[src/rtl/id_ex_pipe.sv]
// ============================================================================
// id_ex_pipe
// ----------------------------------------------------------------------------
// ID/EX pipeline register for the five-stage MIPS core. Captures the decoded
// operands, register fields, immediate and control word coming out of the
// RFile/MainControl decode path and presents them to ExecUnit one cycle later.
//
// On top of the plain register it provides:
//   - a valid tag that travels with the instruction,
//   - a downstream hold (ex_hold) that freezes the EX slot,
//   - a branch flush that kills the incoming instruction,
//   - load-use hazard detection that inserts exactly one bubble,
//   - EX operand forwarding selects (EX/MEM over MEM/WB),
//   - a saturating count of inserted bubbles.
//
// Ports
//   clk, reset          rising-edge clock, asynchronous active-high reset
//   id_valid            decode slot holds a real instruction
//   id_pc               PC of the decode instruction
//   id_rs/id_rt/id_rd   register fields from decode
//   id_imm              raw immediate (extension happens in ExecUnit)
//   id_busa/id_busb     RFile read data
//   id_ctrl             {ExtOp,ALUSrc,ALUop[2:0],RegDst,R_type,MemWr,
//                        Branch,MemtoReg,RegWr}, bit10..bit0
//   ex_hold             downstream stall, EX keeps its contents
//   flush               branch taken, incoming instruction is killed
//   mem_rw/mem_regwr    EX/MEM destination register and write enable
//   wb_rw/wb_regwr      MEM/WB destination register and write enable
//   id_stall            freeze PC and IF/ID
//   ex_*                registered copies of the decode fields
//   ex_rw               destination register of the EX instruction
//   fwd_a/fwd_b         operand source: 00 register, 01 EX/MEM, 10 MEM/WB
//   bubble_cnt          number of bubbles inserted (flush or load-use)
// ============================================================================
module id_ex_pipe #(
    parameter int DATA_W = 32,
    parameter int REG_AW = 5,
    parameter int IMM_W  = 16,
    parameter int CNT_W  = 16
) (
    input  logic              clk,
    input  logic              reset,
    input  logic              id_valid,
    input  logic [DATA_W-1:0] id_pc,
    input  logic [REG_AW-1:0] id_rs,
    input  logic [REG_AW-1:0] id_rt,
    input  logic [REG_AW-1:0] id_rd,
    input  logic [IMM_W-1:0]  id_imm,
    input  logic [DATA_W-1:0] id_busa,
    input  logic [DATA_W-1:0] id_busb,
    input  logic [10:0]       id_ctrl,
    input  logic              ex_hold,
    input  logic              flush,
    input  logic [REG_AW-1:0] mem_rw,
    input  logic              mem_regwr,
    input  logic [REG_AW-1:0] wb_rw,
    input  logic              wb_regwr,
    output logic              id_stall,
    output logic              ex_valid,
    output logic [DATA_W-1:0] ex_pc,
    output logic [REG_AW-1:0] ex_rs,
    output logic [REG_AW-1:0] ex_rt,
    output logic [REG_AW-1:0] ex_rd,
    output logic [IMM_W-1:0]  ex_imm,
    output logic [DATA_W-1:0] ex_busa,
    output logic [DATA_W-1:0] ex_busb,
    output logic [10:0]       ex_ctrl,
    output logic [REG_AW-1:0] ex_rw,
    output logic [1:0]        fwd_a,
    output logic [1:0]        fwd_b,
    output logic [CNT_W-1:0]  bubble_cnt
);

    // Control word bit positions used locally.
    localparam int CTRL_REGDST   = 5;
    localparam int CTRL_MEMTOREG = 1;
    localparam int CTRL_REGWR    = 0;

    // Forwarding select encodings.
    localparam logic [1:0] FWD_REG   = 2'b00;
    localparam logic [1:0] FWD_EXMEM = 2'b01;
    localparam logic [1:0] FWD_MEMWB = 2'b10;

    // ------------------------------------------------------------------------
    // EX slot state
    // ------------------------------------------------------------------------
    logic              valid_q, valid_d;
    logic [DATA_W-1:0] pc_q,    pc_d;
    logic [REG_AW-1:0] rs_q,    rs_d;
    logic [REG_AW-1:0] rt_q,    rt_d;
    logic [REG_AW-1:0] rd_q,    rd_d;
    logic [IMM_W-1:0]  imm_q,   imm_d;
    logic [DATA_W-1:0] busa_q,  busa_d;
    logic [DATA_W-1:0] busb_q,  busb_d;
    logic [10:0]       ctrl_q,  ctrl_d;
    logic [CNT_W-1:0]  cnt_q,   cnt_d;

    logic              load_use;
    logic              take_data;
    logic              kill_slot;

    // ------------------------------------------------------------------------
    // Destination register of the EX instruction. An empty slot reports r0 so
    // it can never look like a producer to the hazard/forwarding logic.
    // ------------------------------------------------------------------------
    always_comb begin
        if (!valid_q) begin
            ex_rw = '0;
        end else if (ctrl_q[CTRL_REGDST]) begin
            ex_rw = rd_q;
        end else begin
            ex_rw = rt_q;
        end
    end

    // ------------------------------------------------------------------------
    // Load-use hazard: a load in EX (MemtoReg and RegWr) whose destination is
    // a source of the decode instruction. r0 is excluded since it is never
    // actually written.
    // ------------------------------------------------------------------------
    always_comb begin
        load_use = valid_q & ctrl_q[CTRL_MEMTOREG] & ctrl_q[CTRL_REGWR] &
                   id_valid & (ex_rw != '0) &
                   ((ex_rw == id_rs) | (ex_rw == id_rt));
    end

    // Decode must freeze while EX is held or while the bubble is inserted.
    // A flush replaces the incoming instruction, so it does not stall decode.
    assign id_stall = ex_hold | load_use;

    // ------------------------------------------------------------------------
    // Edge action decode. Flush outranks hold (a taken branch must kill the
    // incoming instruction even while EX is frozen); hold outranks the
    // load-use bubble (a held slot cannot accept a bubble either).
    //   take_data : data fields load from decode
    //   kill_slot : valid and control cleared, counted as a bubble
    // ------------------------------------------------------------------------
    always_comb begin
        take_data = flush | (~ex_hold & ~load_use);
        kill_slot = flush | (~ex_hold & load_use);
    end

    // ------------------------------------------------------------------------
    // Next-state for the EX slot. Defaults hold every field; take_data and
    // kill_slot then override the data and the valid/control parts
    // independently, which covers all four edge cases.
    // ------------------------------------------------------------------------
    always_comb begin
        valid_d = valid_q;
        pc_d    = pc_q;
        rs_d    = rs_q;
        rt_d    = rt_q;
        rd_d    = rd_q;
        imm_d   = imm_q;
        busa_d  = busa_q;
        busb_d  = busb_q;
        ctrl_d  = ctrl_q;
        cnt_d   = cnt_q;

        if (take_data) begin
            pc_d   = id_pc;
            rs_d   = id_rs;
            rt_d   = id_rt;
            rd_d   = id_rd;
            imm_d  = id_imm;
            busa_d = id_busa;
            busb_d = id_busb;
        end

        if (kill_slot) begin
            valid_d = 1'b0;
            ctrl_d  = '0;
            // Saturate rather than wrap so a long run never reads as few bubbles.
            if (!(&cnt_q)) begin
                cnt_d = cnt_q + CNT_W'(1);
            end
        end else if (!ex_hold) begin
            valid_d = id_valid;
            ctrl_d  = id_valid ? id_ctrl : '0;
        end
    end

    // ------------------------------------------------------------------------
    // EX slot registers with asynchronous clear.
    // ------------------------------------------------------------------------
    always_ff @(posedge clk or posedge reset) begin
        if (reset) begin
            valid_q <= 1'b0;
            pc_q    <= '0;
            rs_q    <= '0;
            rt_q    <= '0;
            rd_q    <= '0;
            imm_q   <= '0;
            busa_q  <= '0;
            busb_q  <= '0;
            ctrl_q  <= '0;
            cnt_q   <= '0;
        end else begin
            valid_q <= valid_d;
            pc_q    <= pc_d;
            rs_q    <= rs_d;
            rt_q    <= rt_d;
            rd_q    <= rd_d;
            imm_q   <= imm_d;
            busa_q  <= busa_d;
            busb_q  <= busb_d;
            ctrl_q  <= ctrl_d;
            cnt_q   <= cnt_d;
        end
    end

    // ------------------------------------------------------------------------
    // Forwarding selects. The EX/MEM result is younger than MEM/WB, so it wins
    // when both stages write the same register. r0 is never forwarded.
    // ------------------------------------------------------------------------
    always_comb begin
        fwd_a = FWD_REG;
        if (valid_q & mem_regwr & (mem_rw != '0) & (mem_rw == rs_q)) begin
            fwd_a = FWD_EXMEM;
        end else if (valid_q & wb_regwr & (wb_rw != '0) & (wb_rw == rs_q)) begin
            fwd_a = FWD_MEMWB;
        end
    end

    always_comb begin
        fwd_b = FWD_REG;
        if (valid_q & mem_regwr & (mem_rw != '0) & (mem_rw == rt_q)) begin
            fwd_b = FWD_EXMEM;
        end else if (valid_q & wb_regwr & (wb_rw != '0) & (wb_rw == rt_q)) begin
            fwd_b = FWD_MEMWB;
        end
    end

    // Registered outputs.
    assign ex_valid   = valid_q;
    assign ex_pc      = pc_q;
    assign ex_rs      = rs_q;
    assign ex_rt      = rt_q;
    assign ex_rd      = rd_q;
    assign ex_imm     = imm_q;
    assign ex_busa    = busa_q;
    assign ex_busb    = busb_q;
    assign ex_ctrl    = ctrl_q;
    assign bubble_cnt = cnt_q;

endmodule

[config.mk]
export PLATFORM = ihp-sg13g2
export DESIGN_NAME = id_ex_pipe
export DESIGN_NICKNAME = d
export VERILOG_FILES = /design/src/rtl/id_ex_pipe.sv
export SDC_FILE = /design/constraint.sdc
export NUM_CORES = 1
export LEC_CHECK = 0
export ABC_AREA = 1
export BUFFER_PORTS_ARGS = -buffer_cell sg13g2_buf_2
export CAP_MARGIN = 40
export CELL_PAD_IN_SITES_DETAIL_PLACEMENT = 1
export CELL_PAD_IN_SITES_GLOBAL_PLACEMENT = 2
export CORE_MARGIN = 22
export CORE_UTILIZATION = 32
export CTS_CLUSTER_SIZE = 6
export DETAILED_ROUTE_END_ITERATION = 10
export PLACE_DENSITY_LB_ADDON = 0.1
export REMOVE_ABC_BUFFERS = 1
export SLEW_MARGIN = 10
export SYNTH_ARGS = -nofsm -noshare
export SYNTH_HDL_FRONTEND = slang
export SYNTH_SLANG_ARGS = --single-unit
export TNS_END_PERCENT = 30
[constraint.sdc]
create_clock -name clk -period 11.3 [get_ports clk]
set_input_delay 3.39 -clock clk [delete_from_list [all_inputs] [get_ports clk]]
set_output_delay 3.39 -clock clk [all_outputs]
set_load 0.005 [all_outputs]
Yosys cells after proc, flatten, opt, wreduce, memory -nomap -nowiden:

Index checks and enable logic that the tools add are counted.

* flip-flop bits (word level): 155
* bits of input ports: 155
* output and inout port bits: 165
* logic and storage cells: 56

* $add $sub $neg: 1
* equal/unequal tests: 7
* multiplexer cells: 11
* bitwise operators: 22
* reduce and logical (&&, ||, !) cells: 5

Operators with widths (count)
* two-way mux 11 bit: 3
* == test 5 bit: 6
* adder 16 x 1 -> 16 bit, second input constant: 1
* AND reduction 16 bit: 1
* bitwise AND 1 bit: 15
* nonzero test 5 bit: 3
* two-way mux 5 bit: 2
* two-way mux 2 bit: 4
* OR 1 bit: 4
* NOT 1 bit: 3
* two-way mux 1 bit: 2
* != test 2 x 1 -> 1 bit, second input constant: 1
* AND reduction 2 bit: 1

Logic depth before layout (Yosys ltp):

Gate-level depths: netlist of run 1.

* depth after elaboration: 8
* depth in mapped cells: 15

Worst setup path after synthesis of run 1:

No wires, ideal clock.

* path kind: input port to output port
* start: input wb_rw[2]
* end: output fwd_b[1]
* data arrival time: 3.852 ns
* required time: 7.910 ns
* slack: 4.058 ns
* stages on the path: 6
* path buffers: 0
* cell sequence: nor4_1 nor2b_1 nand3b_1 nor3_1 nand4_1 nor2_1

* cells in the longest elaborated chain, start to end: 5
* elaborated cells on any way between the ends: 6

RTL lines
* start: declaration: RTL line 56 `input logic [REG_AW-1:0] wb_rw,`
* nonzero test 5 bit: RTL line 229 `end else if (valid_q & wb_regwr & (wb_rw != '0) & (wb_rw == rt_q)) begin`
* bitwise AND 1 bit: RTL line 229
* bitwise AND 1 bit *: RTL line 229
* two-way mux 2 bit *: RTL line 229
* two-way mux 2 bit *: RTL line 227 `if (valid_q & mem_regwr & (mem_rw != '0) & (mem_rw == rt_q)) begin`
* end: declaration: RTL line 70 `output logic [1:0] fwd_b,`

Mark *: on every way between the ends. The rest lies on a longest branch, timed or not.

Worst setup path after layout of run 1:

* start: input wb_rw[1]
* end: output fwd_b[1]

The elaborated chain is that of the path after synthesis.

==> reports/metrics.yaml, run 1 <==
worstRegToRegCells: 20
r2r-start: "ex_ctrl[5]$_DFFE_PP0P_"
route.metal4.wl_um: 211
hold_ws_ns: 0.291
netlist_instances: 788
multiInputGateArea_mm2: 0.00392
p_seq_share_pct: 52.0
wl_um: 36000
clkSinkCount: 155
grt_pass1_vias: 6974
synthTopCellsByArea: "dfrbpq_1 60%, o21ai_1 10%, nand2_1 9.5%"
critPathMaxFanout: 3
vias: 6239
ys_ff_latch: 155
drtIter0Drc: 280
firstDrtPassIters: 4
swShare_pct: 18.0
antenna_found_initial: 0
end_kind: "output port"
cts_buffers: 49
path_clk_slew_ns: 0.03
clockBufferDepth: 3
synth_cell_types: 21
maxCapViolations: 0
regArea_mm2: 0.00759
hpwl_um: 29800
ant_nets: 0
postCtsSetupRepairBufs: 0
max_stage_delay_ns: 0.12
n_antenna_cell: 0
slew_violations: 0
yosysMostFrequentCell: "nand2_1"
synth_top_area_share_pct: 59.8
crit_buf_inv: 2
overflow: 0
post_drt_via_cell_ratio: 5.19
synth.top_cells.by_count: "167 x nand2_1, 160 x inv_1, 155 x dfrbpq_1, 142 x o21ai_1, 26 x nand3_1"
grt_max_degree: 17
cts_root_buf: "buf_8"
path_class: "input port to output port"
crit_family: "simple AND/OR/NAND/NOR gates"
r2r-end: "ex_busa[6]$_DFFE_PP0P_"
power.internal_uw: 1270
crit_top_cell: "buf_2"
core_area_mm2: 0.0391
peakVddDrop_v: 0.00202
cts_resized: 0
crit_end: "fwd_b[1]"
worstHoldStart: "ex_ctrl[10]$_DFFE_PP0P_"
synth_ff_type: "dfrbpq_1"
cp.arrival_ns: 4.11
cp_num_cells: 8
fin_cells: 1202
p_total_uw: 1550
hold_viol_final: 0
skew_ns: 0.00438
fmax_mhz: 133
tightestPinTransition_ns: 0.494
required_ns: 7.91
status: "complete, but fails checks"
initial_utilization_pct: 32.5
wl_per_cell_um: 29.9
rows: 52
synth.largest_area_cell: "dfrbpq_1"
setup_tns_ns: 0
fill_cells: 2771
dr_wl_metal3_um: 17400
leakagePower_uw: 1.36
die_w_um: 243
cp-start-kind: "input port"
crit_slowest_cell: "nand3b_1"
drc: 0
violations: "fanout limit"
p_clk_share_pct: 39.3
fin_crit_ns: 7.50
tapCellCount: 0
cts_tree: "done"
max_slew_margin_pct: 80.3
rrSetupSlack_ns: 8.31
critPathLaunch: "wb_rw[1]"
hold_buffers: 0
placed_cells: 1148
insertion_delay_ns: 0.37
yosys_warnings: 1
drv_fanout: 1
setup_violations: 0
ios: 320
period_share_pct: 66.4
syn_area_mm2: 0.0127
p_sw_uw: 279
grt_usage_pct: 8.00
die_y_um: 243
grt_setup_unrepaired: "no"
fin_nets: 1354
cellPowerDensity_mw_per_mm2: 89.3
hp-class: "flip-flop to flip-flop"
area_growth_pct: 36.8
drive_above_1_share_pct: 32.7
port_buffers: 319
syn_area_per_cell_um2: 16.1
p_comb_share_pct: 8.7
dieArea_mm2: 0.0592
h-tree-depth: 5
metal2Wirelength_um: 18300
synth_seq_area_share_pct: 59.8
grt_pass1_wl_um: 51800
place_congestion: 0.597
worstPathCellList: "buf_2 -> nor4_1 -> nor2b_1 -> nand3b_1 -> nor3_1 -> nand4_1 -> nor2_1 -> buf_2"
-- power by group through the flow --
stage	Combinational (uW)	Sequential, uW	Clock (uW)
global route	152	810	646
finish	135	806	609
floorplan	64.4	815	0
detailed placement	138	811	0
global placement	137	811	0
CTS	138	807	621
-- logic make-up (layout without fill, tap and decap cells) --
logic type | after synthesis | count (layout) | share of synthesized area (%)
and+or+nand+nor | 251 | 251 | 16.0
AOI/OAI and AO/OA | 149 | 149 | 10.6
buffers and inverters | 196 | 610 | 9.34
DFF | 155 | 155 | 59.8
xor gates and xnor gates | 37 | 37 | 4.23
-- cell usage in the layout (no fill, tap or decap), drive strengths merged, types with 2 or more instances in the layout --
master  count
buf       445
nand4       3
xnor2      23
nor3        7
inv       165
nand2     189
nor4        4
nor2       14
nand3      26
nand3b      2
nor2b       5
o21ai     142
xor2       14
a21oi       7
dfrbpq    155
-- worst min path at each step --
stage | endpoint | slack, ns | cells past startpoint
2_1_floorplan | ex_ctrl[10]$_DFFE_PP0P_ | 0.28 | 2
4_1_cts | ex_ctrl[6]$_DFFE_PP0P_ | 0.29 | 2
3_5_place_dp | ex_ctrl[6]$_DFFE_PP0P_ | 0.28 | 2
5_1_grt | ex_ctrl[9]$_DFFE_PP0P_ | 0.31 | 2
3_3_place_gp | ex_ctrl[9]$_DFFE_PP0P_ | 0.28 | 2
6_report | ex_ctrl[10]$_DFFE_PP0P_ | 0.29 | 2
-- metal layers --
layer   vias to the layer above  global-route usage (%)  share of wire (%)
Metal4                        0                       0               0.59
Metal2                     2841                    18.5                 51
Metal1                     3373                       -                  -
Metal3                       25                    13.9                 48
Metal5                        -                       0                  0
-- area by class of cell --
| class | count | area share (%) |
|---|---|---|
| clock buffer | 49 | 8.66 |
| clock inverter | 5 | 0.157 |
| inverter | 160 | 5.01 |
| multi-input combinational | 437 | 22.6 |
| sequential | 155 | 43.7 |
| timing repair buffer | 396 | 19.9 |
-- worst reg2reg max path, stage by stage (launching register included) --
cell	delay, ns
dfrbpq_1	0.19
buf_1	0.13
inv_1	0.09
nand2_1	0.06
nand3_1	0.11
inv_1	0.08
nor3_1	0.25
a21oi_1	0.14
nand2_1	0.08
nand2_1	0.08
nand2_1	0.16
buf_1	0.19
buf_1	0.19
buf_1	0.17
buf_1	0.16
buf_1	0.19
buf_1	0.16
buf_1	0.15
buf_1	0.18
nand2_1	0.08
o21ai_1	0.04
-- flip-flops by register name (all words and copies together), names as in the netlist --
signal      count
ex_valid        1
ex_busa        32
ex_pc          32
ex_imm         16
ex_rt           5
bubble_cnt     16
ex_rd           5
ex_rs           5
ex_busb        32
ex_ctrl        11
-- metrics by stage --
stage                     setup WS, ns  util (%)  cell area (um2)
after floorplan                   3.67         -            12400
after global placement            3.80      40.5            15800
after detailed placement          3.79      40.5            15800
after CTS                         3.79      44.5            17400
after global routing              3.69      44.5            17400
final                             3.80      44.5            17400
(Power assumes the default switching activity.)
==> run 2, diff against run 1 <==
--- a/config.mk
+++ b/config.mk
@@ -5,13 +5,13 @@
 export SDC_FILE = /design/constraint.sdc
 export NUM_CORES = 1
 export LEC_CHECK = 0
-export ABC_AREA = 1
+export ABC_AREA = 0
 export BUFFER_PORTS_ARGS = -buffer_cell sg13g2_buf_2
 export CAP_MARGIN = 40
 export CELL_PAD_IN_SITES_DETAIL_PLACEMENT = 1
 export CELL_PAD_IN_SITES_GLOBAL_PLACEMENT = 2
 export CORE_MARGIN = 22
-export CORE_UTILIZATION = 32
+export CORE_UTILIZATION = 30
 export CTS_CLUSTER_SIZE = 6
 export DETAILED_ROUTE_END_ITERATION = 10
 export PLACE_DENSITY_LB_ADDON = 0.1
==> constraint.sdc (replaced) <==
create_clock -name clk -period 6.06 [get_ports clk]
set_input_delay 1.818 -clock clk [delete_from_list [all_inputs] [get_ports clk]]
set_output_delay 1.818 -clock clk [all_outputs]
set_load 0.005 [all_outputs]
==> run 2 against run 1 <==
- the flow still finishes with violations (fanout limit)
- routed wire length shrank 2.7%
- sequential share of layout area grew 1.7 points
- largest cell class unchanged
- sequential power grew 91%
- count of clock-buffer cells in the layout is the same
- combinational power grew 100%
- critical path type unchanged
- sequential cell count is the same
- core utilization shrank 3.4 points
- power grew 90%
- cell area shrank 3.7%
- via count shrank 17%
- final cell count shrank 25%
- non-clock buffer count shrank 21
==> reports/metrics.yaml, run 2 <==
synthTopCellsByArea: "dfrbpq_1 61%, mux2_1 19%, xor2_1 2.3%"
yosys_warnings: 1
synth_top_area_share_pct: 61.2
cts_tree: "done"
syn_area_mm2: 0.0124
worstPathCellList: "buf_2 -> nor4_1 -> nand2b_1 -> nand3_1 -> nor4_1 -> nor4_1 -> buf_2"
syn_area_per_cell_um2: 25.2
synth_seq_area_share_pct: 61.2
synth_cell_types: 32
r2r-end: "ex_imm[8]$_DFFE_PP0P_"
crit_family: "simple AND/OR/NAND/NOR gates"
worstHoldStart: "bubble_cnt[12]$_DFFE_PP0P_"
design_area_mm2: 0.0167
drive_above_1_share_pct: 41.4
hp-class: "flip-flop to flip-flop"
ant_nets: 0
crit_slowest_cell: "nor4_1"
insertion_delay_ns: 0.38
slew_violations: 0
cp.arrival_ns: 2.66
synth_ff_type: "dfrbpq_1"
critPathMaxFanout: 3
fin_cells: 900
hold_viol_final: 0
leakagePower_uw: 1.56
firstDrtPassIters: 4
tightestPinTransition_ns: 0.575
ios: 320
required_ns: 4.24
core_area_mm2: 0.0407
setup_tns_ns: 0
peakVddDrop_v: 0.00217
end_kind: "output port"
yosysMostFrequentCell: "dfrbpq_1"
synth.top_cells.by_count: "155 x dfrbpq_1, 132 x mux2_1, 27 x inv_1, 20 x nand3_1, 20 x xor2_1"
cts_root_buf: "buf_8"
skew_ns: 0.0186
status: "complete, but fails checks"
h-tree-depth: 5
min_to: "bubble_cnt[12]$_DFFE_PP0P_"
place_ws_ns: 1.60
final_cell_mix: "319 x buf_2, 155 x dfrbpq_1, 132 x mux2_1"
final_common_cell: "buf_2"
hold_buffers: 0
grt_pass1_vias: 6028
fin_nets: 1052
fin_crit_ns: 4.47
crit_top_cell: "nor4_1"
area_growth_pct: 34.7
rows: 53
cp-start-kind: "input port"
drv_fanout: 1
drc: 0
wl_um: 35000
max_slew_margin_pct: 77.1
postPlaceCellArea_mm2: 0.0152
violations: "fanout limit"
place_congestion: 0.613
clockBufferDepth: 3
maxCapViolations: 0
grt_pass1_wl_um: 50000
crit_buf_inv: 2
drtIter0Drc: 160
fmax_mhz: 224
die_w_um: 247
hpwl_um: 29400
netlist_instances: 493
setup_ws_ns: 1.59
vias: 5160
n_antenna_cell: 0
period_share_pct: 73.8
post_drt_via_cell_ratio: 5.73
clkSinkCount: 155
grt_max_degree: 17
tapCellCount: 0
cellPowerDensity_mw_per_mm2: 176
worstRegToRegCells: 12
path_clk_slew_ns: 0.03
r2r-start: "ex_valid$_DFFE_PP0P_"
grt_usage_pct: 7.53
cts_resized: 0
overflow: 0
ys_ff_latch: 155
synth.largest_area_cell: "dfrbpq_1"
initial_utilization_pct: 30.5
dieArea_mm2: 0.0612
setup_violations: 0
grt_setup_unrepaired: "no"
rrSetupSlack_ns: 3.43
port_buffers: 319
antenna_found_initial: 0
placed_cells: 846
postCtsSetupRepairBufs: 0
wl_per_cell_um: 38.9
path_class: "input port to output port"
cts_buffers: 49
die_y_um: 247
whs_path_depth: 1
max_stage_delay_ns: 0.19
[run 2: changes by cell type in the layout (fill, tap and decap cells not counted), moves of 11 or more]
| cell | before | now |
|---|---|---|
| inv_1 | 165 | 32 |
| xnor2_1 | 23 | 10 |
| nand2_1 | 167 | 8 |
| mux2_1 | 0 | 132 |
| a21o_1 | 0 | 11 |
| nand2_2 | 22 | 0 |
| nor2_1 | 14 | 3 |
| o21ai_1 | 142 | 3 |
| buf_1 | 77 | 56 |
| a22oi_1 | 0 | 14 |
[run 2: worst max-delay path by stage]
stage	from	end	cells after the start
after CTS	mem_rw[2]	fwd_b[1]	7
after global routing	mem_rw[2]	fwd_b[1]	7
after global placement	id_rt[0]	id_stall	7
final	mem_rw[2]	fwd_b[1]	7
after detailed placement	mem_rw[2]	fwd_b[1]	7
after floorplan	id_rs[3]	ex_busa[0]$_DFFE_PP0P_	6
[run 2: worst register-to-register path: stages, from the launching register on]
cell and delay [ns]:
dfrbpq_1 0.25, buf_1 0.17, buf_1 0.20, a21o_1 0.16
nand4_1 0.14, nor4_2 0.21, or3_2 0.15, nor2b_2 0.11
buf_1 0.22, buf_1 0.26, buf_1 0.25, buf_1 0.20
mux2_1 0.19
[run 2: cells by family (layout without fill, tap and decap cells)]
kind of cell | Yosys count | after routing | share of synthesized area [%]
flip-flops | 155 | 155 | 61.2
multiplexers | 134 | 134 | 19.6
AND/OR/NAND/NOR | 80 | 80 | 6.39
buffers and inverters | 49 | 456 | 5.42
AO/OA/AOI/OAI | 45 | 45 | 3.90
XOR/XNOR | 30 | 30 | 3.51
[run 2: layout make-up]
| class | count | area [um2] |
|---|---|---|
| clock inverters | 5 | 27.2 |
| fillers | 2680 | 24000 |
| inverters | 27 | 147 |
| clock buffers | 49 | 1500 |
| flip-flops and latches | 155 | 7590 |
| repair buffers | 375 | 3300 |
| multi-input cells | 289 | 4150 |
[run 2: power breakdown]
group	internal [uW]	switching [uW]	total (uW)
clock network	785	351	1140
logic	156	116	272
registers	1480	56.9	1540
total	2420	524	2950
[run 2: metal layers]
layer / GRT usage (%) / up-vias / wire length, um
Metal2: 17.1 / 2445 / 17500
Metal5: 0 / - / 0
Metal3: 13.4 / 30 / 17200
Metal1: - / 2685 / -
Metal4: 0 / 0 / 305
[run 2: stage by stage]
| stage | hold slack, ns | power, uW | utilization, % |
|---|---|---|---|
| floorplan | 0.274 | 1680 | - |
| global placement | 0.290 | 1820 | 37.3 |
| detailed placement | 0.282 | 1830 | 37.3 |
| CTS | 0.293 | 2980 | 41.1 |
| global route | 0.314 | 3060 | 41.1 |
| finish | 0.289 | 2950 | 41.1 |
==> run 3, diff against run 2 <==
--- a/config.mk
+++ b/config.mk
@@ -11,7 +11,7 @@
 export CELL_PAD_IN_SITES_DETAIL_PLACEMENT = 1
 export CELL_PAD_IN_SITES_GLOBAL_PLACEMENT = 2
 export CORE_MARGIN = 22
-export CORE_UTILIZATION = 30
+export CORE_UTILIZATION = 33
 export CTS_CLUSTER_SIZE = 6
 export DETAILED_ROUTE_END_ITERATION = 10
 export PLACE_DENSITY_LB_ADDON = 0.1
==> constraint.sdc (replaced) <==
create_clock -name clk -period 4.53 [get_ports clk]
set_input_delay 1.359 -clock clk [delete_from_list [all_inputs] [get_ports clk]]
set_output_delay 1.359 -clock clk [all_outputs]
set_load 0.005 [all_outputs]
==> run 3 against run 2 <==
- the run still ends with fanout limit unresolved
- die area down 7.5%
- combinational power up 34%
- count of clock-buffer cells in the layout unchanged
- non-clock buffer count down 4
- power up 34%
- final cell count down 0.44%
- clock power up 32%
- sequential cell count unchanged
- hold slack better by 0.0010 ns
==> reports/metrics.yaml, run 3 (synthesis results as in run 2) <==
p_comb_share_pct: 9.3
crit_top_cell: "buf_2"
firstDrtPassIters: 4
fmax_mhz: 282
die_w_um: 238
drtIter0Drc: 194
wl_per_cell_um: 38.9
place_congestion: 0.620
drive_above_1_share_pct: 42.1
p_sw_uw: 698
drc: 0
ant_nets: 0
grt_usage_pct: 8.08
cp.arrival_ns: 2.18
p_seq_share_pct: 52.3
hold_viol_final: 0
fin_crit_ns: 3.54
cts_tree: "done"
skew_ns: 0.00320
whs_path_depth: 1
tightestPinTransition_ns: 0.519
postPlaceCellArea_mm2: 0.0152
rows: 51
swShare_pct: 17.7
overflow: 0
h-tree-depth: 5
path_clk_slew_ns: 0.03
setup_violations: 0
port_buffers: 319
slew_violations: 0
hold_buffers: 0
tapCellCount: 0
r2r-end: "ex_busa[14]$_DFFE_PP0P_"
end_kind: "output port"
hpwl_um: 28800
peakVddDrop_v: 0.00271
initial_utilization_pct: 33.3
cellPowerDensity_mw_per_mm2: 236
grt_pass1_wl_um: 50400
violations: "fanout limit"
setup_tns_ns: 0
ios: 320
leakagePower_uw: 1.35
core_area_mm2: 0.0373
insertion_delay_ns: 0.36
drv_fanout: 1
n_antenna_cell: 0
period_share_pct: 78.2
clkSinkCount: 155
status: "complete, but fails checks"
grt_max_degree: 17
rrSetupSlack_ns: 1.87
min_to: "bubble_cnt[12]$_DFFE_PP0P_"
antenna_found_initial: 0
die_y_um: 238
required_ns: 3.17
dieArea_mm2: 0.0566
power.internal_uw: 3240
final_cell_mix: "323 x buf_2, 155 x dfrbpq_1, 132 x mux2_1"
path_class: "input port to output port"
postCtsSetupRepairBufs: 0
crit_slowest_cell: "nor4_2"
worstHoldStart: "bubble_cnt[12]$_DFFE_PP0P_"
maxCapViolations: 0
critPathLaunch: "id_rt[0]"
wl_um: 34900
r2r-start: "ex_ctrl[5]$_DFFE_PP0P_"
clockBufferDepth: 3
p_clk_share_pct: 38.4
post_drt_via_cell_ratio: 5.83
grt_setup_unrepaired: "no"
area_growth_pct: 34.5
max_stage_delay_ns: 0.24
grt_pass1_vias: 6111
max_slew_margin_pct: 79.3
worstRegToRegCells: 11
vias: 5220
cts_resized: 0
worstPathCellList: "buf_2 -> nand2b_1 -> a21oi_1 -> a22oi_1 -> nor4_2 -> or3_2 -> buf_2"
cts_buffers: 49
hp-class: "flip-flop to flip-flop"
cts_root_buf: "buf_8"
critPathMaxFanout: 3
final_common_cell: "buf_2"
fin_nets: 1048
cp-start-kind: "input port"
design_area_mm2: 0.0167
run 3: cell types whose count changed in the layout (fill, tap and decap cells not counted):
cell	previous run	this run
buf_2	319	323
buf_1	56	48
run 3: critical path, delay by kind of cell:
family	cells	cell delay, ns
AO/OA/AOI/OAI	2	0.19
buffers and inverters	2	0.16
AND/OR/NAND/NOR	3	0.48
run 3: area by class of cell:
type	count	area, um2
clock buffers	49	1500
clock inverters	5	27.2
fillers	2412	20600
inverters	27	147
multi-input cells	289	4150
flip-flops and latches	155	7590
repair buffers	371	3280
run 3: power by group through the flow:
stage / Sequential (uW) / Clock (uW) / Combinational [uW]
detailed placement: 2080 / 0 / 373
finish: 2060 / 1510 / 365
floorplan: 2070 / 0 / 173
CTS: 2070 / 1540 / 373
global route: 2080 / 1610 / 400
global placement: 2070 / 0 / 367
run 3: worst max-delay path by stage:
| stage | to | slack [ns] | cells after the start |
|---|---|---|---|
| after floorplan | ex_busa[0]$_DFFE_PP0P_ | 0.13 | 6 |
| after global placement | id_stall | 1.02 | 7 |
| after detailed placement | id_stall | 1.00 | 7 |
| after CTS | id_stall | 1.00 | 7 |
| after global routing | id_stall | 0.94 | 7 |
| final | id_stall | 0.99 | 7 |
run 3: per-stage QoR:
stage / std cells / util, % / setup slack [ns] / power, uW / hold WS (ns)
CTS: 896 / 44.8 / 1.00 / 3980 / 0.293
detailed placement: 842 / 40.7 / 1.00 / 2450 / 0.285
finish: 896 / 44.8 / 0.989 / 3940 / 0.290
global placement: 842 / 40.7 / 1.02 / 2440 / 0.277
floorplan: 471 / - / 0.129 / 2250 / 0.274
global route: 896 / 44.8 / 0.943 / 4090 / 0.302
run 3: metal layers:
layer   global-route usage (%)  wire, um  vias to the layer above
Metal1                       -         -                     2682
Metal2                    19.4     18400                     2508
Metal3                    13.5     16300                       30
Metal4                       0       152                        0
Metal5                       0         0                        -
